The PDK used here is ASAP7 with modified .lib files: the timing, capacitance and power values were changed, while the .lef, .gds and wire RC files are unchanged. All results below are for the modified .lib, and differ from what the original PDK gives.

## config.mk

```make
export PLATFORM = asap7
export DESIGN_NAME = csr_req_arbiter
export DESIGN_NICKNAME = d
export VERILOG_FILES = /design/src/rtl/csr_arb_pkg.sv /design/src/rtl/rr_arbiter.sv /design/src/rtl/csr_req_arbiter.sv
export SDC_FILE = /design/constraint.sdc
export NUM_CORES = 1
export LEC_CHECK = 0
export ABC_CLOCK_PERIOD_IN_PS = 190
export BC_NLDM_LIB_FILES = /design/modified/asap7sc7p5t_AO_RVT_FF_nldm_211120.lib /design/modified/asap7sc7p5t_INVBUF_RVT_FF_nldm_220122.lib /design/modified/asap7sc7p5t_OA_RVT_FF_nldm_211120.lib /design/modified/asap7sc7p5t_SIMPLE_RVT_FF_nldm_211120.lib /design/modified/asap7sc7p5t_SEQ_RVT_FF_nldm_220123.lib
export CAP_MARGIN = 20
export CORE_MARGIN = 2
export CORE_UTILIZATION = 25
export CORNER = BC
export DETAILED_ROUTE_END_ITERATION = 10
export DONT_BUFFER_PORTS = 1
export PLACE_DENSITY = 0.43
export SETUP_SLACK_MARGIN = 10.0
export SYNTH_ARGS = -nofsm -noshare
export SYNTH_HDL_FRONTEND = slang
export SYNTH_HIERARCHICAL = 1
export SYNTH_MINIMUM_KEEP_SIZE = 0
export SYNTH_SLANG_ARGS = --single-unit
```

## constraint.sdc

```tcl
# times in ps, capacitances in fF
create_clock -name clk_i -period 190 [get_ports clk_i]
set_clock_uncertainty 10 [all_clocks]
set_input_delay 19 -clock clk_i [delete_from_list [all_inputs] [get_ports clk_i]]
set_output_delay 19 -clock clk_i [all_outputs]
set_load 1 [all_outputs]
```

## src/rtl/csr_arb_pkg.sv

```systemverilog
// Shared types and helpers for the CSR request arbiter.
package csr_arb_pkg;

    typedef enum logic {ARB_IDLE, ARB_WAIT_RSP} csr_arb_state_e;

    localparam int unsigned ArbRstPtr = 0;

    function automatic int unsigned rr_wrap_inc(input int unsigned idx, input int unsigned n);
        return (idx + 32'd1 >= n) ? 32'd0 : idx + 32'd1;
    endfunction

endpackage

```

## src/rtl/rr_arbiter.sv

```systemverilog
// Combinational round-robin picker: first asserted request at or after ptr_i, wrapping.
module rr_arbiter #(
    parameter int unsigned NumReq = 2,
    parameter int unsigned IdW    = $clog2(NumReq)
) (
    input  logic [NumReq-1:0] req_i,
    input  logic [IdW-1:0]    ptr_i,
    output logic [NumReq-1:0] gnt_o,
    output logic [IdW-1:0]    idx_o,
    output logic              any_o
);

    logic [IdW-1:0] cand;

    always_comb begin
        gnt_o = '0;
        idx_o = '0;
        any_o = 1'b0;
        cand  = '0;
        for (int unsigned i = 0; i < NumReq; i++) begin
            cand = IdW'((32'(ptr_i) + i) % NumReq);
            if (!any_o && req_i[cand]) begin
                any_o       = 1'b1;
                idx_o       = cand;
                gnt_o[cand] = 1'b1;
            end
        end
    end

endmodule

```

## src/rtl/csr_req_arbiter.sv

```systemverilog
// Shares one CSR request/response port between NumReq requesters with round-robin
// grant, zero-latency request pass-through and single-outstanding-read response routing.
module csr_req_arbiter
    import csr_arb_pkg::*;
#(
    parameter int unsigned NumReq       = 2,
    parameter int unsigned CsrDataWidth = 32,
    parameter int unsigned CsrAddrWidth = 32,
    parameter int unsigned ReqIdWidth   = $clog2(NumReq)
) (
    input  logic                                    clk_i,
    input  logic                                    rst_i,
    input  logic [NumReq-1:0][CsrDataWidth-1:0]     req_data_i,
    input  logic [NumReq-1:0][CsrAddrWidth-1:0]     req_addr_i,
    input  logic [NumReq-1:0]                       req_write_i,
    input  logic [NumReq-1:0]                       req_valid_i,
    output logic [NumReq-1:0]                       req_ready_o,
    output logic [NumReq-1:0][CsrDataWidth-1:0]     rsp_data_o,
    output logic [NumReq-1:0]                       rsp_valid_o,
    input  logic [NumReq-1:0]                       rsp_ready_i,
    output logic [CsrDataWidth-1:0]                 csr_req_data_o,
    output logic [CsrAddrWidth-1:0]                 csr_req_addr_o,
    output logic                                    csr_req_write_o,
    output logic                                    csr_req_valid_o,
    input  logic                                    csr_req_ready_i,
    input  logic [CsrDataWidth-1:0]                 csr_rsp_data_i,
    input  logic                                    csr_rsp_valid_i,
    output logic                                    csr_rsp_ready_o,
    output logic [ReqIdWidth-1:0]                   grant_id_o,
    output logic                                    stray_rsp_o
);

    csr_arb_state_e          state_q;
    logic [ReqIdWidth-1:0]   rr_ptr_q;
    logic [ReqIdWidth-1:0]   lock_id_q;
    logic [ReqIdWidth-1:0]   owner_q;
    logic                    lock_q;

    logic [NumReq-1:0]       rr_gnt;
    logic [ReqIdWidth-1:0]   rr_idx;
    logic                    rr_any;

    logic                    is_idle;
    logic [ReqIdWidth-1:0]   gnt_idx;
    logic [NumReq-1:0]       gnt_oh;
    logic                    gnt_vld;
    logic                    accept;
    logic                    rd_accept;
    logic                    rd_done_now;
    logic [ReqIdWidth-1:0]   nxt_ptr;

    rr_arbiter #(
        .NumReq (NumReq),
        .IdW    (ReqIdWidth)
    ) u_rr_arbiter (
        .req_i  (req_valid_i),
        .ptr_i  (rr_ptr_q),
        .gnt_o  (rr_gnt),
        .idx_o  (rr_idx),
        .any_o  (rr_any)
    );

    // The CSR response data is fanned out; only rsp_valid_o selects the receiver.
    assign rsp_data_o = {NumReq{csr_rsp_data_i}};

    always_comb begin
        is_idle     = (state_q == ARB_IDLE);
        gnt_idx     = lock_q ? lock_id_q : rr_idx;
        gnt_oh      = lock_q ? (NumReq'(1) << lock_id_q) : rr_gnt;
        gnt_vld     = is_idle && (lock_q ? req_valid_i[lock_id_q] : rr_any);
        accept      = gnt_vld && csr_req_ready_i;
        rd_accept   = accept && !req_write_i[gnt_idx];
        rd_done_now = csr_rsp_valid_i && rsp_ready_i[gnt_idx];
        nxt_ptr     = ReqIdWidth'(rr_wrap_inc(32'(gnt_idx), NumReq));

        csr_req_valid_o = gnt_vld;
        csr_req_data_o  = req_data_i[gnt_idx];
        csr_req_addr_o  = req_addr_i[gnt_idx];
        csr_req_write_o = req_write_i[gnt_idx];
        req_ready_o     = accept ? gnt_oh : '0;

        rsp_valid_o     = '0;
        csr_rsp_ready_o = 1'b1;
        stray_rsp_o     = 1'b0;
        if (!is_idle) begin
            rsp_valid_o[owner_q] = csr_rsp_valid_i;
            csr_rsp_ready_o      = rsp_ready_i[owner_q];
        end else if (rd_accept) begin
            // Read accepted this cycle: a same-cycle response goes straight to the issuer.
            rsp_valid_o[gnt_idx] = csr_rsp_valid_i;
            csr_rsp_ready_o      = rsp_ready_i[gnt_idx];
        end else begin
            stray_rsp_o = csr_rsp_valid_i;
        end
    end

    always_ff @(posedge clk_i) begin
        if (rst_i) begin
            state_q    <= ARB_IDLE;
            rr_ptr_q   <= ReqIdWidth'(ArbRstPtr);
            lock_q     <= 1'b0;
            lock_id_q  <= '0;
            owner_q    <= '0;
            grant_id_o <= '0;
        end else begin
            case (state_q)
                ARB_IDLE: begin
                    if (accept) begin
                        rr_ptr_q   <= nxt_ptr;
                        lock_q     <= 1'b0;
                        grant_id_o <= gnt_idx;
                        if (rd_accept && !rd_done_now) begin
                            owner_q <= gnt_idx;
                            state_q <= ARB_WAIT_RSP;
                        end
                    end else if (gnt_vld) begin
                        // Hold the grant until the CSR accepts the stalled request.
                        lock_q    <= 1'b1;
                        lock_id_q <= gnt_idx;
                    end
                end
                ARB_WAIT_RSP: begin
                    if (csr_rsp_valid_i && csr_rsp_ready_o) begin
                        state_q <= ARB_IDLE;
                    end
                end
                default: state_q <= ARB_IDLE;
            endcase
        end
    end

endmodule

```

## asap7_excerpts/config.mk

```make
# Some lines of asap7/config.mk
# The design's config.mk overrides what is set with ?=.
export DONT_USE_CELLS          = *x1p*_ASAP7* *xp*_ASAP7*
export DONT_USE_CELLS          += SDF* ICG*
export IO_PLACER_H             ?= M4
export IO_PLACER_V             ?= M5
export MIN_ROUTING_LAYER       ?= M2
export MIN_CLK_ROUTING_LAYER   ?= M4
export MAX_ROUTING_LAYER       ?= M7
```

## asap7_excerpts/tech.lef

```lef
# Some lines of asap7/lef/asap7_tech_1x_201209.lef
LAYER M2
  TYPE ROUTING ;
  DIRECTION HORIZONTAL ;
  WIDTH 0.018 ;
  PITCH 0.045 0.036 ;
END M2
LAYER M3
  TYPE ROUTING ;
  DIRECTION VERTICAL ;
  PITCH 0.036 ;
  WIDTH 0.018 ;
END M3
LAYER M4
  TYPE ROUTING ;
  DIRECTION HORIZONTAL ;
  PITCH 0.048 ;
  WIDTH 0.024 ;
END M4
LAYER M5
  TYPE ROUTING ;
  DIRECTION VERTICAL ;
  PITCH 0.048 ;
  WIDTH 0.024 ;
END M5
LAYER M6
  TYPE ROUTING ;
  DIRECTION HORIZONTAL ;
  PITCH 0.064 ;
  WIDTH 0.032 ;
END M6
LAYER M7
  TYPE ROUTING ;
  DIRECTION VERTICAL ;
  PITCH 0.064 ;
  WIDTH 0.032 ;
  TYPE ROUTING ;
  DIRECTION VERTICAL ;
END M7
# Some lines of asap7/lef/asap7sc7p5t_28_R_1x_220121a.lef
SITE asap7sc7p5t
  CLASS CORE ;
  SIZE 0.054 BY 0.270 ;
END asap7sc7p5t
```

## asap7_excerpts/setRC.tcl

```tcl
# Some lines of asap7/setRC.tcl
# kohm/um and fF/um, for estimates until the routed wires are extracted.
set_layer_rc -layer M2 -resistance 4.62311E-02 -capacitance 1.84542E-01
set_layer_rc -layer M3 -resistance 3.63251E-02 -capacitance 1.53955E-01
set_layer_rc -layer M4 -resistance 2.03083E-02 -capacitance 1.89434E-01
set_layer_rc -layer M5 -resistance 1.93005E-02 -capacitance 1.71593E-01
set_layer_rc -layer M6 -resistance 1.18619E-02 -capacitance 1.76146E-01
set_layer_rc -layer M7 -resistance 1.25311E-02 -capacitance 1.47030E-01
set_wire_rc -signal -resistance 3.23151E-02 -capacitance 1.73323E-01
set_wire_rc -clock -resistance 5.13971E-02 -capacitance 1.44549E-01
```

## asap7_excerpts/modified/cells.lib

```liberty
/* modified .lib (not the original values) */
/* Excerpt of the modified library that the flow read. Cells: for some kinds of gate, the type with
   the most total area after synthesis (run 1). Some cells of the worst setup path after layout (run
   1) are included. Some of that path's arcs have their delay table, with only the index points near
   the path's slews and loads. The other tables are samples, cut to their first index points. Units
   and nominal conditions, the same in each file, are given once. Other cells, attributes and tables
   are omitted. */
/* /design/modified/asap7sc7p5t_AO_RVT_FF_nldm_211120.lib (modified) */
library (asap7sc7p5t_AO_RVT_FF_nldm_211120) {
  delay_model : table_lookup;
  capacitive_load_unit (1,ff);
  leakage_power_unit : "1pW";
  time_unit : "1ps";
  voltage_unit : "1V";
  nom_voltage : 0.77;
  lu_table_template (delay_template_7x7_x1) {
    variable_1 : input_net_transition;
    variable_2 : total_output_net_capacitance;
  }
  power_lut_template (power_template_7x7_x1) {
    variable_1 : input_transition_time;
    variable_2 : total_output_net_capacitance;
  }
  cell (AO21x1_ASAP7_75t_R) {
    area : 0.08748;
    leakage_power () {
      value : 66.4322;
    }
    pin (Y) {
      direction : output;
      function : "(A1 * A2) + (B)";
      max_capacitance : 46.08;
      timing () {
        related_pin : "A1";
        timing_sense : positive_unate;
        timing_type : combinational;
        cell_fall (delay_template_7x7_x1) {
          index_1 ("40, 80");
          index_2 ("0.72, 1.44");
          values ( \
            "25.3461, 27.8437", \
            "32.0404, 34.6997" \
          );
        }
      }
      internal_power () {
        related_pin : "B";
        when : "(!A1 * !A2)";
        rise_power (power_template_7x7_x1) {
          index_1 ("5, 10, 20");
          index_2 ("0.72, 1.44");
          values ( \
            "0.0847028, 0.0886876", \
            "0.0806358, 0.0839147", \
            "0.0782544, 0.0812267" \
          );
        }
      }
    }
    pin (A1) {
      direction : input;
      capacitance : 0.719209;
    }
    pin (A2) {
      direction : input;
      capacitance : 0.735641;
    }
    pin (B) {
      direction : input;
      capacitance : 0.735977;
    }
  }
}
/* /design/modified/asap7sc7p5t_INVBUF_RVT_FF_nldm_220122.lib (modified) */
library (asap7sc7p5t_INVBUF_RVT_FF_nldm_211120) {
  lu_table_template (delay_template_7x7_x1) {
    variable_1 : input_net_transition;
    variable_2 : total_output_net_capacitance;
  }
  power_lut_template (power_template_7x7_x1) {
    variable_1 : input_transition_time;
    variable_2 : total_output_net_capacitance;
  }
  cell (BUFx12f_ASAP7_75t_R) {
    area : 0.26244;
    pin (Y) {
      direction : output;
      function : "A";
      max_capacitance : 368.64;
      timing () {
        related_pin : "A";
        timing_sense : positive_unate;
        timing_type : combinational;
        cell_fall (delay_template_7x7_x1) {
          index_1 ("10, 20");
          index_2 ("23.04, 46.08, 92.16");
          values ( \
            "19.6521, 25.1431, 35.5528", \
            "22.8753, 28.3813, 38.7848" \
          );
        }
      }
    }
    pin (A) {
      direction : input;
      capacitance : 3.20015;
    }
  }
  cell (BUFx2_ASAP7_75t_R) {
    area : 0.0729;
    leakage_power () {
      value : 119.161;
    }
    pin (Y) {
      direction : output;
      function : "A";
      max_capacitance : 92.16;
      internal_power () {
        related_pin : "A";
        rise_power (power_template_7x7_x1) {
          index_1 ("5, 10, 20");
          index_2 ("1.44, 2.88");
          values ( \
            "0.171233, 0.179048", \
            "0.166108, 0.172912", \
            "0.161756, 0.16651" \
          );
        }
      }
    }
    pin (A) {
      direction : input;
      capacitance : 0.709762;
    }
  }
  cell (INVx1_ASAP7_75t_R) {
    area : 0.04374;
    leakage_power () {
      value : 36.5301;
    }
    pin (Y) {
      direction : output;
      function : "!A";
      max_capacitance : 46.08;
    }
    pin (A) {
      direction : input;
      capacitance : 0.752088;
    }
  }
  cell (INVx2_ASAP7_75t_R) {
    area : 0.05832;
    pin (Y) {
      direction : output;
      function : "!A";
      max_capacitance : 92.16;
      timing () {
        related_pin : "A";
        timing_sense : negative_unate;
        timing_type : combinational;
        cell_fall (delay_template_7x7_x1) {
          index_1 ("10, 20, 40");
          index_2 ("1.44, 2.88");
          values ( \
            "5.47712, 7.54625", \
            "6.88728, 9.64874", \
            "8.64333, 12.3752" \
          );
        }
      }
    }
    pin (A) {
      direction : input;
      capacitance : 1.4525;
    }
  }
}
/* /design/modified/asap7sc7p5t_OA_RVT_FF_nldm_211120.lib (modified) */
library (asap7sc7p5t_OA_RVT_FF_nldm_211120) {
  lu_table_template (delay_template_7x7_x1) {
    variable_1 : input_net_transition;
    variable_2 : total_output_net_capacitance;
  }
  cell (OA211x2_ASAP7_75t_R) {
    area : 0.11664;
    leakage_power () {
      value : 117.561;
    }
    pin (Y) {
      direction : output;
      function : "(A1 * B * C) + (A2 * B * C)";
      max_capacitance : 92.16;
    }
    pin (A1) {
      direction : input;
      capacitance : 0.546578;
    }
    pin (A2) {
      direction : input;
      capacitance : 0.576123;
    }
    pin (B) {
      direction : input;
      capacitance : 0.441387;
    }
    pin (C) {
      direction : input;
      capacitance : 0.451734;
    }
  }
  cell (OA21x2_ASAP7_75t_R) {
    area : 0.10206;
    pin (Y) {
      direction : output;
      function : "(A1 * B) + (A2 * B)";
      max_capacitance : 92.16;
      timing () {
        related_pin : "A2";
        timing_sense : positive_unate;
        timing_type : combinational;
        cell_fall (delay_template_7x7_x1) {
          index_1 ("5, 10");
          index_2 ("2.88, 5.76");
          values ( \
            "20.5383, 24.9094", \
            "21.9652, 26.3323" \
          );
        }
      }
    }
    pin (A1) {
      direction : input;
      capacitance : 0.624541;
    }
    pin (A2) {
      direction : input;
      capacitance : 0.654975;
    }
    pin (B) {
      direction : input;
      capacitance : 0.642684;
    }
  }
}
/* /design/modified/asap7sc7p5t_SIMPLE_RVT_FF_nldm_211120.lib (modified) */
library (asap7sc7p5t_SIMPLE_RVT_FF_nldm_250407) {
  lu_table_template (delay_template_7x7) {
    variable_1 : input_net_transition;
    variable_2 : total_output_net_capacitance;
  }
  power_lut_template (power_template_7x7) {
    variable_1 : input_transition_time;
    variable_2 : total_output_net_capacitance;
  }
  cell (AND3x1_ASAP7_75t_R) {
    area : 0.08748;
    cell_leakage_power : 97.3683;
    leakage_power () {
      value : 97.3683;
    }
    pin (Y) {
      direction : output;
      function : "(A * B * C)";
      max_capacitance : 46.08;
      timing () {
        related_pin : "A";
        timing_sense : positive_unate;
        timing_type : combinational;
        cell_rise (delay_template_7x7) {
          index_1 ("5, 10");
          index_2 ("0.72, 1.44, 2.88");
          values ( \
            "13.1482, 15.2851, 18.934", \
            "14.1964, 16.3214, 19.9647" \
          );
        }
      }
      internal_power () {
        related_pin : "C";
        rise_power (power_template_7x7) {
          index_1 ("5, 10");
          index_2 ("0.72, 1.44, 2.88");
          values ( \
            "0.300564, 0.308726, 0.318576", \
            "0.291701, 0.299775, 0.309656" \
          );
        }
      }
    }
    pin (A) {
      direction : input;
      capacitance : 0.56839;
    }
    pin (B) {
      direction : input;
      capacitance : 0.532829;
    }
    pin (C) {
      direction : input;
      capacitance : 0.561513;
    }
  }
  cell (NAND2x1_ASAP7_75t_R) {
    area : 0.08748;
    cell_leakage_power : 119.027;
    leakage_power () {
      value : 119.027;
    }
    pin (Y) {
      direction : output;
      function : "(!A) + (!B)";
      max_capacitance : 46.08;
    }
    pin (A) {
      direction : input;
      capacitance : 1.04661;
    }
    pin (B) {
      direction : input;
      capacitance : 1.04813;
    }
  }
  cell (NAND2x2_ASAP7_75t_R) {
    area : 0.1458;
    pin (Y) {
      direction : output;
      function : "(!A) + (!B)";
      max_capacitance : 92.16;
      timing () {
        related_pin : "A";
        timing_sense : negative_unate;
        timing_type : combinational;
        cell_fall (delay_template_7x7) {
          index_1 ("5, 10, 20, 40");
          index_2 ("2.88, 5.76, 11.52");
          values ( \
            "4.72364, 6.67346, 10.5375", \
            "5.38376, 7.36573, 11.2485", \
            "6.27047, 8.52753, 12.5594", \
            "7.4743, 10.186, 14.7887" \
          );
        }
      }
    }
    pin (A) {
      direction : input;
      capacitance : 2.03612;
    }
    pin (B) {
      direction : input;
      capacitance : 2.15511;
    }
  }
  cell (NOR2x1_ASAP7_75t_R) {
    area : 0.08748;
    cell_leakage_power : 56.4237;
    leakage_power () {
      value : 56.4237;
    }
    pin (Y) {
      direction : output;
      function : "(!A * !B)";
      max_capacitance : 46.08;
      timing () {
        related_pin : "A";
        timing_sense : negative_unate;
        timing_type : combinational;
        cell_rise (delay_template_7x7) {
          index_1 ("5, 10, 20");
          index_2 ("0.72, 1.44, 2.88");
          values ( \
            "7.89409, 10.0919, 14.3906", \
            "9.31204, 11.58, 15.9002", \
            "11.1388, 13.8429, 18.6433" \
          );
        }
      }
    }
    pin (A) {
      direction : input;
      capacitance : 1.12212;
    }
    pin (B) {
      direction : input;
      capacitance : 1.13732;
    }
  }
  cell (OR2x4_ASAP7_75t_R) {
    area : 0.11664;
    cell_leakage_power : 216.203;
    leakage_power () {
      value : 216.203;
    }
    pin (Y) {
      direction : output;
      function : "(A) + (B)";
      max_capacitance : 184.32;
      timing () {
        related_pin : "A";
        timing_sense : positive_unate;
        timing_type : combinational;
        cell_rise (delay_template_7x7) {
          index_1 ("5, 10, 20");
          index_2 ("2.88, 5.76");
          values ( \
            "14.4413, 16.4578", \
            "15.6286, 17.6471", \
            "18.0122, 20.0286" \
          );
        }
      }
    }
    pin (A) {
      direction : input;
      capacitance : 0.538635;
    }
    pin (B) {
      direction : input;
      capacitance : 0.537608;
    }
  }
}
/* /design/modified/asap7sc7p5t_SEQ_RVT_FF_nldm_220123.lib (modified) */
library (asap7sc7p5t_SEQ_RVT_FF_nldm_220123) {
  lu_table_template (delay_template_7x7) {
    variable_1 : input_net_transition;
    variable_2 : total_output_net_capacitance;
  }
  cell (DFFHQNx1_ASAP7_75t_R) {
    area : 0.2916;
    leakage_power () {
      value : 251.666;
    }
    pin (QN) {
      direction : output;
      function : "IQN";
      max_capacitance : 46.08;
      timing () {
        related_pin : "CLK";
        timing_sense : non_unate;
        timing_type : rising_edge;
        cell_rise (delay_template_7x7) {
          index_1 ("5, 10, 20, 40");
          index_2 ("1.44, 2.88, 5.76");
          values ( \
            "32.6359, 37.429, 45.4516", \
            "33.985, 38.7835, 46.8242", \
            "36.278, 41.0702, 49.0941", \
            "39.5445, 44.335, 52.358" \
          );
        }
      }
    }
    pin (CLK) {
      direction : input;
      capacitance : 0.52723;
    }
    pin (D) {
      direction : input;
      capacitance : 0.627563;
    }
    ff (IQN,IQNN) {
      clocked_on : "CLK";
      next_state : "!D";
    }
  }
}
```

Results with the modified .lib:
# Cells and area after synthesis (run 1), for the excerpt's cell types
[synth_cell_usage]
columns = ["cell_type", "n", "area_um2"]
rows = [
  ["BUFx2", 86, 6.269],
  ["AND3x1", 70, 6.124],
  ["AO21x1", 70, 6.124],
  ["DFFHQNx1", 6, 1.750],
  ["OA211x2", 5, 0.583],
  ["INVx1", 11, 0.481],
  ["NAND2x1", 5, 0.437],
  ["OR2x4", 2, 0.233],
  ["OA21x2", 2, 0.204],
  ["NOR2x1", 2, 0.175],
  ["NAND2x2", 1, 0.146],
  ["INVx2", 1, 0.058],
  ["types not in the excerpt (11)", 21, 2.683],
  ["all cells", 282, 25.267],
]

# Cell delays on the worst setup path of the routed design (run 1)
# Extracted parasitics: loads include the wires, and delays are computed at the effective capacitance, not at the whole load.
[layout_launch]
path_type = "register to output"
launch_clock_arrival_ps = 29.6
[layout_path_arcs]
columns = ["cell_type", "arc", "edge_in_out", "input_wire_delay_ps", "input_transition_ps", "load_cap_fF", "cell_delay_ps", "out_arrival_ps"]
rows = [
  ["DFFHQNx1", "CLK->QN", "rise->rise", 0.0, 11.1, 2.39, 37.3, 66.9],
  ["INVx2", "A->Y", "rise->fall", 0.2, 20.5, 1.58, 7.2, 74.2],
  ["OA21x2", "A2->Y", "fall->fall", 0.1, 8.6, 3.14, 21.9, 96.2],
  ["NAND2x2", "B->Y", "fall->rise", 0.2, 13.3, 6.70, 10.5, 107.0],
  ["NAND2x2", "A->Y", "rise->fall", 0.7, 17.2, 5.69, 8.0, 115.7],
  ["BUFx12f", "A->Y", "fall->fall", 0.3, 11.4, 32.75, 16.5, 132.5],
  ["AO21x1", "A1->Y", "fall->fall", 17.6, 57.8, 1.34, 30.5, 180.7],
]
[layout_path_end]
arrival_ps = 180.8
t_required_ps = 161.0
path_slack_ps = -19.8

Results with the modified .lib:
==> results of run 1 <==
## cell usage after synthesis
cell type	count	area [µm²]
OR2x4	2	0.233
AND2x4	1	0.146
AOI211x1	1	0.175
BUFx3	1	0.0875
AO211x2	2	0.467
NAND2x2	1	0.146
AO221x1	1	0.146
NOR2x1	2	0.175
OA21x2	2	0.204
NAND2x1	5	0.437
BUFx2	86	6.27
AO21x1	70	6.12
AND2x2	6	0.525
BUFx6f	1	0.146
AOI21x1	5	0.583
OA211x2	5	0.583
INVx2	1	0.0583
DFFHQNx1	6	1.75
OR2x2	1	0.0875
AND3x1	70	6.12
AOI221x1	1	0.204
AO32x1	1	0.117
INVx1	11	0.481
## worst paths after layout
path,to,slack (ps),depth (start not counted)
setup / recovery,csr_req_addr_o[30],-20,6
hold / removal,lock_id_q,0.8,3
setup reg to reg,state_q,0.5,9
hold reg to reg,owner_q,37,1
## flip-flops by register name, summed over array words and instances (netlist names)
| register | cells |
|---|---|
| state_q | 1 |
| rr_ptr_q | 1 |
| lock_q | 1 |
| grant_id_o | 1 |
| owner_q | 1 |
| lock_id_q | 1 |
## power breakdown
part	total (mW)	internal [mW]	switching (mW)	leakage, nW
sequential	0.0483	0.0413	0.00700	1.69
combinational	0.286	0.128	0.158	19.2
clock	0.0363	0.0160	0.0204	0.179
total	0.371	0.185	0.185	21.0
## timing repair
action,4_1_cts,5_1_grt
resized for setup,7,5
setup buffers,8,2
setup endpoints to repair,70,74
pin swaps,13,10
cloned,0,0
hold buffers,5,0
hold endpoints to repair,3,0
## kinds of logic (layout without fill, tap and decap cells)
| group | Yosys count | count (layout) |
|---|---|---|
| buf+inv | 100 | 41 |
| compound gates | 88 | 88 |
| simple gates | 88 | 88 |
| flops | 6 | 6 |
## routing by layer
metal	wire [µm]	up-vias	global-route usage, %
M1	-	800	-
M2	266	1050	8.87
M3	378	282	9.70
M4	185	184	4.13
M5	184	39	4.73
M6	10	0	0.588
M7	0	-	0
## per-stage QoR
step	worst slack (ps)	TNS, ps	area [µm²]	hold WS [ps]	utilization, %
after floorplan	9.75	0	25.4	5.24	-
after global placement	7.23	0	22.1	6.18	22.7
after detailed placement	5.19	0	22.1	6.14	22.7
after CTS	-19.7	-935	23.7	0.683	24.4
after global routing	-24.3	-1270	24.1	1.25	24.8
final	-19.8	-916	24.1	0.768	24.8
## layout make-up
| cell class | count | area [µm²] | share of cell area, % |
|---|---|---|---|
| tap | 72 | 2.10 | 8.72 |
| sequential | 6 | 1.76 | 7.33 |
| inverter | 12 | 0.569 | 2.36 |
| clock buffer | 3 | 0.219 | 0.909 |
| timing repair buffer | 26 | 2.81 | 11.7 |
| multi-input combinational | 176 | 16.6 | 69.0 |
## critical path: stages, from the launching register on
cell and delay [ps]:
DFFHQNx1 37, INVx2 7, OA21x2 22, NAND2x2 11, NAND2x2 8, BUFx12f 17, AO21x1 30
==> impl_results.md, run 1 <==
* Final WS setup at -19.8 ps
* Die Width at 14.1 µm
* Root Buffer: BUFx2
* Main combinational cell family by area after synthesis: compound AO/OA/AOI/OAI gates
* Syn Nets at 452
* Max-cap violation count at 0
* Largest net degree at the start of global routing at 41
* Vias per std cell at 7.98
* CP required at 161 ps
* Post-synthesis compound-gate area fraction at 34.0%
* Post-route ant nets at 0
* Vias in the first global route at 2,286
* Crit-path max FO at 39
* Mapped Cells at 282
* VDD IR max at 0.00245 V
* Total GRT Usage at 5.54%
* Die area at 197 µm²
* RSZ-0062 raised after global routing: true
* Final period util at 110%
* Total power at 371 µW
* Slew Limit Fails at 0
* Post-synthesis sequential area ratio at 6.92%
* Reg2reg start: rr_ptr_q
* Pre-antenna DRT Iters at 3
* Area Overhead vs Synth at -4.73%
* # H-tree levels at 1
* Crit path from: rr_ptr_q
* First DRT Iteration DRCs at 62
* Crit path kind: reg -> out
* Non-Filler Instances at 295
* Most common cell after layout, fill and taps aside: AND3x1
* PortBufs at 0
* PwrDens at 15,400 mW/mm²
* Layout cell share with drive strength beyond 1 at 24.7%
* Min Tclk post-route at 210 ps
* Initial cell density of the core at 26.0%
* Gr ovfl total at 0
* Post-placement cell count at 277
* Die Ht at 14.1 µm
* Syn_area_per_cell at 0.0896 µm²
* Failing checks: setup timing
* Drt total wl at 1.03 mm
* Xor and xnor area share after synthesis at 0%
* Num CTS Buffers at 3
* Critical Path AT at 181 ps
* Mapped Area at 25.3 µm²
* Row count at 36
* Clk sinks at 6
* # fillers at 451
* Longest Clk Path Bufs at 2
* Leak at 21.0 nW
* Worst slew pin tran at 65.8 ps
* Synth Register Bits at 6
* DR WL/cell at 3.48 µm
* F_max at 4.77 GHz
* CTS tree: built
* Commonest cells after routing, fill and taps aside: AND3x1, AO21x1, BUFx3, INVx1, BUFx2
* Worst min-delay path category: in -> reg
* # DRC at 0
* Synth cell types at 23
* Setup violations, final at 69
* Via Count at 2,355
* Hold path startpoint: csr_req_ready_i
* Dpl hpwl at 899 µm
* Final net count at 395
* Total core area at 97.1 µm²
* Worst skew pair latency at 30 ps
* Adder-Cell Fraction of Synth Area at 0%
* Routability cong. at 0.546
* # IOs at 307
* # diodes at 0
* Ys Warns at 33
* Headroom to the max-slew limit at 79.4%
* Reg clk slew, reported paths at 11 ps
* Simple-gate share of the synthesized area at 31.2%
* First-pass GRT wire length at 1.39 mm
* Fin. Hold Viols at 0
* Worst setup SP type: flop
* Run status: complete, but fails checks
* Crit end category: primary output
No activity file was read; power rests on OpenSTA's default activity.
==> run 2: changes to the inputs <==
--- a/config.mk
+++ b/config.mk
@@ -8,9 +8,11 @@
 export ABC_CLOCK_PERIOD_IN_PS = 190
 export BC_NLDM_LIB_FILES = /design/modified/asap7sc7p5t_AO_RVT_FF_nldm_211120.lib /design/modified/asap7sc7p5t_INVBUF_RVT_FF_nldm_220122.lib /design/modified/asap7sc7p5t_OA_RVT_FF_nldm_211120.lib /design/modified/asap7sc7p5t_SIMPLE_RVT_FF_nldm_211120.lib /design/modified/asap7sc7p5t_SEQ_RVT_FF_nldm_220123.lib
 export CAP_MARGIN = 20
+export CORE_ASPECT_RATIO = 0.6
 export CORE_MARGIN = 2
 export CORE_UTILIZATION = 25
 export CORNER = BC
+export CTS_BUF_LIST = BUFx4_ASAP7_75t_R BUFx8_ASAP7_75t_R
 export DETAILED_ROUTE_END_ITERATION = 10
 export DONT_BUFFER_PORTS = 1
 export PLACE_DENSITY = 0.43
Results with the modified .lib:
==> run 2 against run 1 <==
Net effect: the flow still finishes with violations (setup timing); final area up 3.8%; routed wire length up 2.2%; die area up 1.3%; via count up 3.4%; register-to-register slack worse by 3 ps; combinational power up 7%; sequential power up 1%; first-iteration DRC count up 8.1%; fmax down 4.3%; non-clock buffer count up 6; setup slack worse by 9.5 ps; core utilization up 0.82 points.
==> impl_results.md, run 2 (synthesized netlist as in run 1, its figures left out) <==
* Max-cap violation count at 0 (unchanged)
* Initial cell density of the core at 25.9% (-0.12 points)
* Critical Path AT at 190 ps (+9 ps)
* Vias per std cell at 8.54 (+7.0%)
* RSZ-0062 raised after global routing: true
* DR WL/cell at 3.68 µm (+5.8%)
* Routability cong. at 0.564 (+3.3%)
* Setup violations, final at 72 (+4.3%)
* Sequential Area at 1.76 µm² (unchanged)
* Run status: complete, but fails checks
* Worst skew pair latency at 37 ps (+7 ps)
* Final WS setup at -29.3 ps (-9.46 ps)
* PwrDens at 16,100 mW/mm² (+4.6%)
* # DRC at 0 (unchanged)
* Post-route ant nets at 0 (unchanged)
* # IOs at 307 (unchanged)
* Row count at 28 (-22%)
* Design area at 25.0 µm² (+3.8%)
* Most common cell after layout, fill and taps aside: AND3x1
* F_max at 4.56 GHz (-4.3%)
* # fillers at 433 (-4.0%)
* Die area at 200 µm² (+1.3%)
* PortBufs at 0 (unchanged)
* Vias in the first global route at 2,157 (-5.6%)
* Drt total wl at 1.05 mm (+2.2%)
* Root Buffer: BUFx4
* Area Overhead vs Synth at -1.10%
* CP required at 161 ps (about the same)
* Longest Clk Path Bufs at 2 (unchanged)
* Total power at 402 µW (+8.6%)
* Failing checks: setup timing
* Crit-path max FO at 40 (+2.6%)
* Setup tns final at -1594 ps (-678 ps)
* Clk sinks at 6 (unchanged)
* Util after Layout at 25.6% (+0.82 points)
* Worst min-delay path category: in -> reg
* Dpl ws at 2.84 ps (-2.35 ps)
* Crit path kind: reg -> out
* Final period util at 115% (+5.0 points)
* First DRT Iteration DRCs at 67 (+8.1%)
* Commonest cells after routing, fill and taps aside: AND3x1, AO21x1, BUFx3, INVx1, BUFx2
* Pre-antenna DRT Iters at 4 (+1)
* # H-tree levels at 1 (unchanged)
* Crit end category: primary output
* Dpl hpwl at 873 µm (-2.9%)
* Fin. Hold Viols at 0 (unchanged)
* Placed cell areas at 21.7 µm² (-1.8%)
* Post-placement cell count at 261 (-5.8%)
* Worst slew pin tran at 64.6 ps (-1.21 ps)
* First-pass GRT wire length at 1.38 mm (-1.4%)
* Headroom to the max-slew limit at 79.8% (+0.38 points)
* VDD IR max at 0.00254 V (+3.7%)
* Min Tclk post-route at 219 ps (+9.46 ps)
* Non-Filler Instances at 285 (-3.4%)
* Worst setup SP type: flop
* Die Width at 17.0 µm (+21%)
* Leak at 23.7 nW (+13%)
* Layout cell share with drive strength beyond 1 at 26.6% (+2.0 points)
* Total core area at 97.6 µm² (+0.48%)
* Largest net degree at the start of global routing at 41 (unchanged)
* Via Count at 2,434 (+3.4%)
* Gr ovfl total at 0 (unchanged)
* Final net count at 401 (+1.5%)
* Reg clk slew, reported paths at 9 ps (-2 ps)
* Die Ht at 11.8 µm (-16%)
* Num CTS Buffers at 3 (unchanged)
* Slew Limit Fails at 0 (unchanged)
* # diodes at 0 (unchanged)
* Total GRT Usage at 5.47% (-0.067 points)
* Final hold slack at 1.70 ps (+0.934 ps)
* CTS tree: built
* Multi-input logic area at 16.7 µm² (+0.35%)
run 2: changes by cell type in the layout (fill, tap and decap cells not counted), sizes merged:
cell,previous run,this run
BUF,29,35
run 2: timing repair:
action                                 in CTS  in global routing
cloned                                      1                  3
resized for setup                          11                 11
setup endpoints to repair                  71                 74
pin swaps                                   9                 19
hold buffers                                9                  0
setup buffers                               6                  2
endpoints found under the hold margin       6                  0
run 2: per-layer routing:
layer  up-vias  wire (µm)  part of all wire (%)  global-route usage, %
M2        1130        326                    31                   10.2
M5          45        129                    12                   3.18
M7           -          0                     0                      0
M1         812          -                     -                      -
M3         313        327                    31                   8.16
M6           0         17                   1.6                  0.924
M4         134        248                    24                   5.46
run 2: power breakdown:
| group | switching (mW) | total [mW] | internal [mW] |
|---|---|---|---|
| clock | 0.0198 | 0.0483 | 0.0285 |
| combinational | 0.165 | 0.305 | 0.140 |
| sequential | 0.00763 | 0.0490 | 0.0414 |
| total | 0.193 | 0.402 | 0.210 |
run 2: worst paths after layout:
kind	startpoint	endpoint	slack (ps)	cells past startpoint
worst min register to register	owner_q	owner_q	36	1
worst max-delay path	rr_ptr_q	csr_req_addr_o[13]	-29	6
worst min-delay path	csr_rsp_valid_i	owner_q	2	2
worst max register to register	lock_q	lock_id_q	-2	6
run 2: critical path, cell delays in order (launching register included):
cell and delay (ps):
DFFHQNx1 36, INVx2 7, OA21x2 22, NAND2x2 11, NAND2x2 9, BUFx12f 18, AO21x1 30
run 2: area by class of cell:
| type | instances | share of cell area (%) |
|---|---|---|
| tap | 56 | 6.53 |
| multi-input combinational | 176 | 66.7 |
| sequential | 6 | 7.06 |
| clock buffer | 3 | 1.23 |
| timing repair buffer | 32 | 16.3 |
| inverter | 12 | 2.22 |
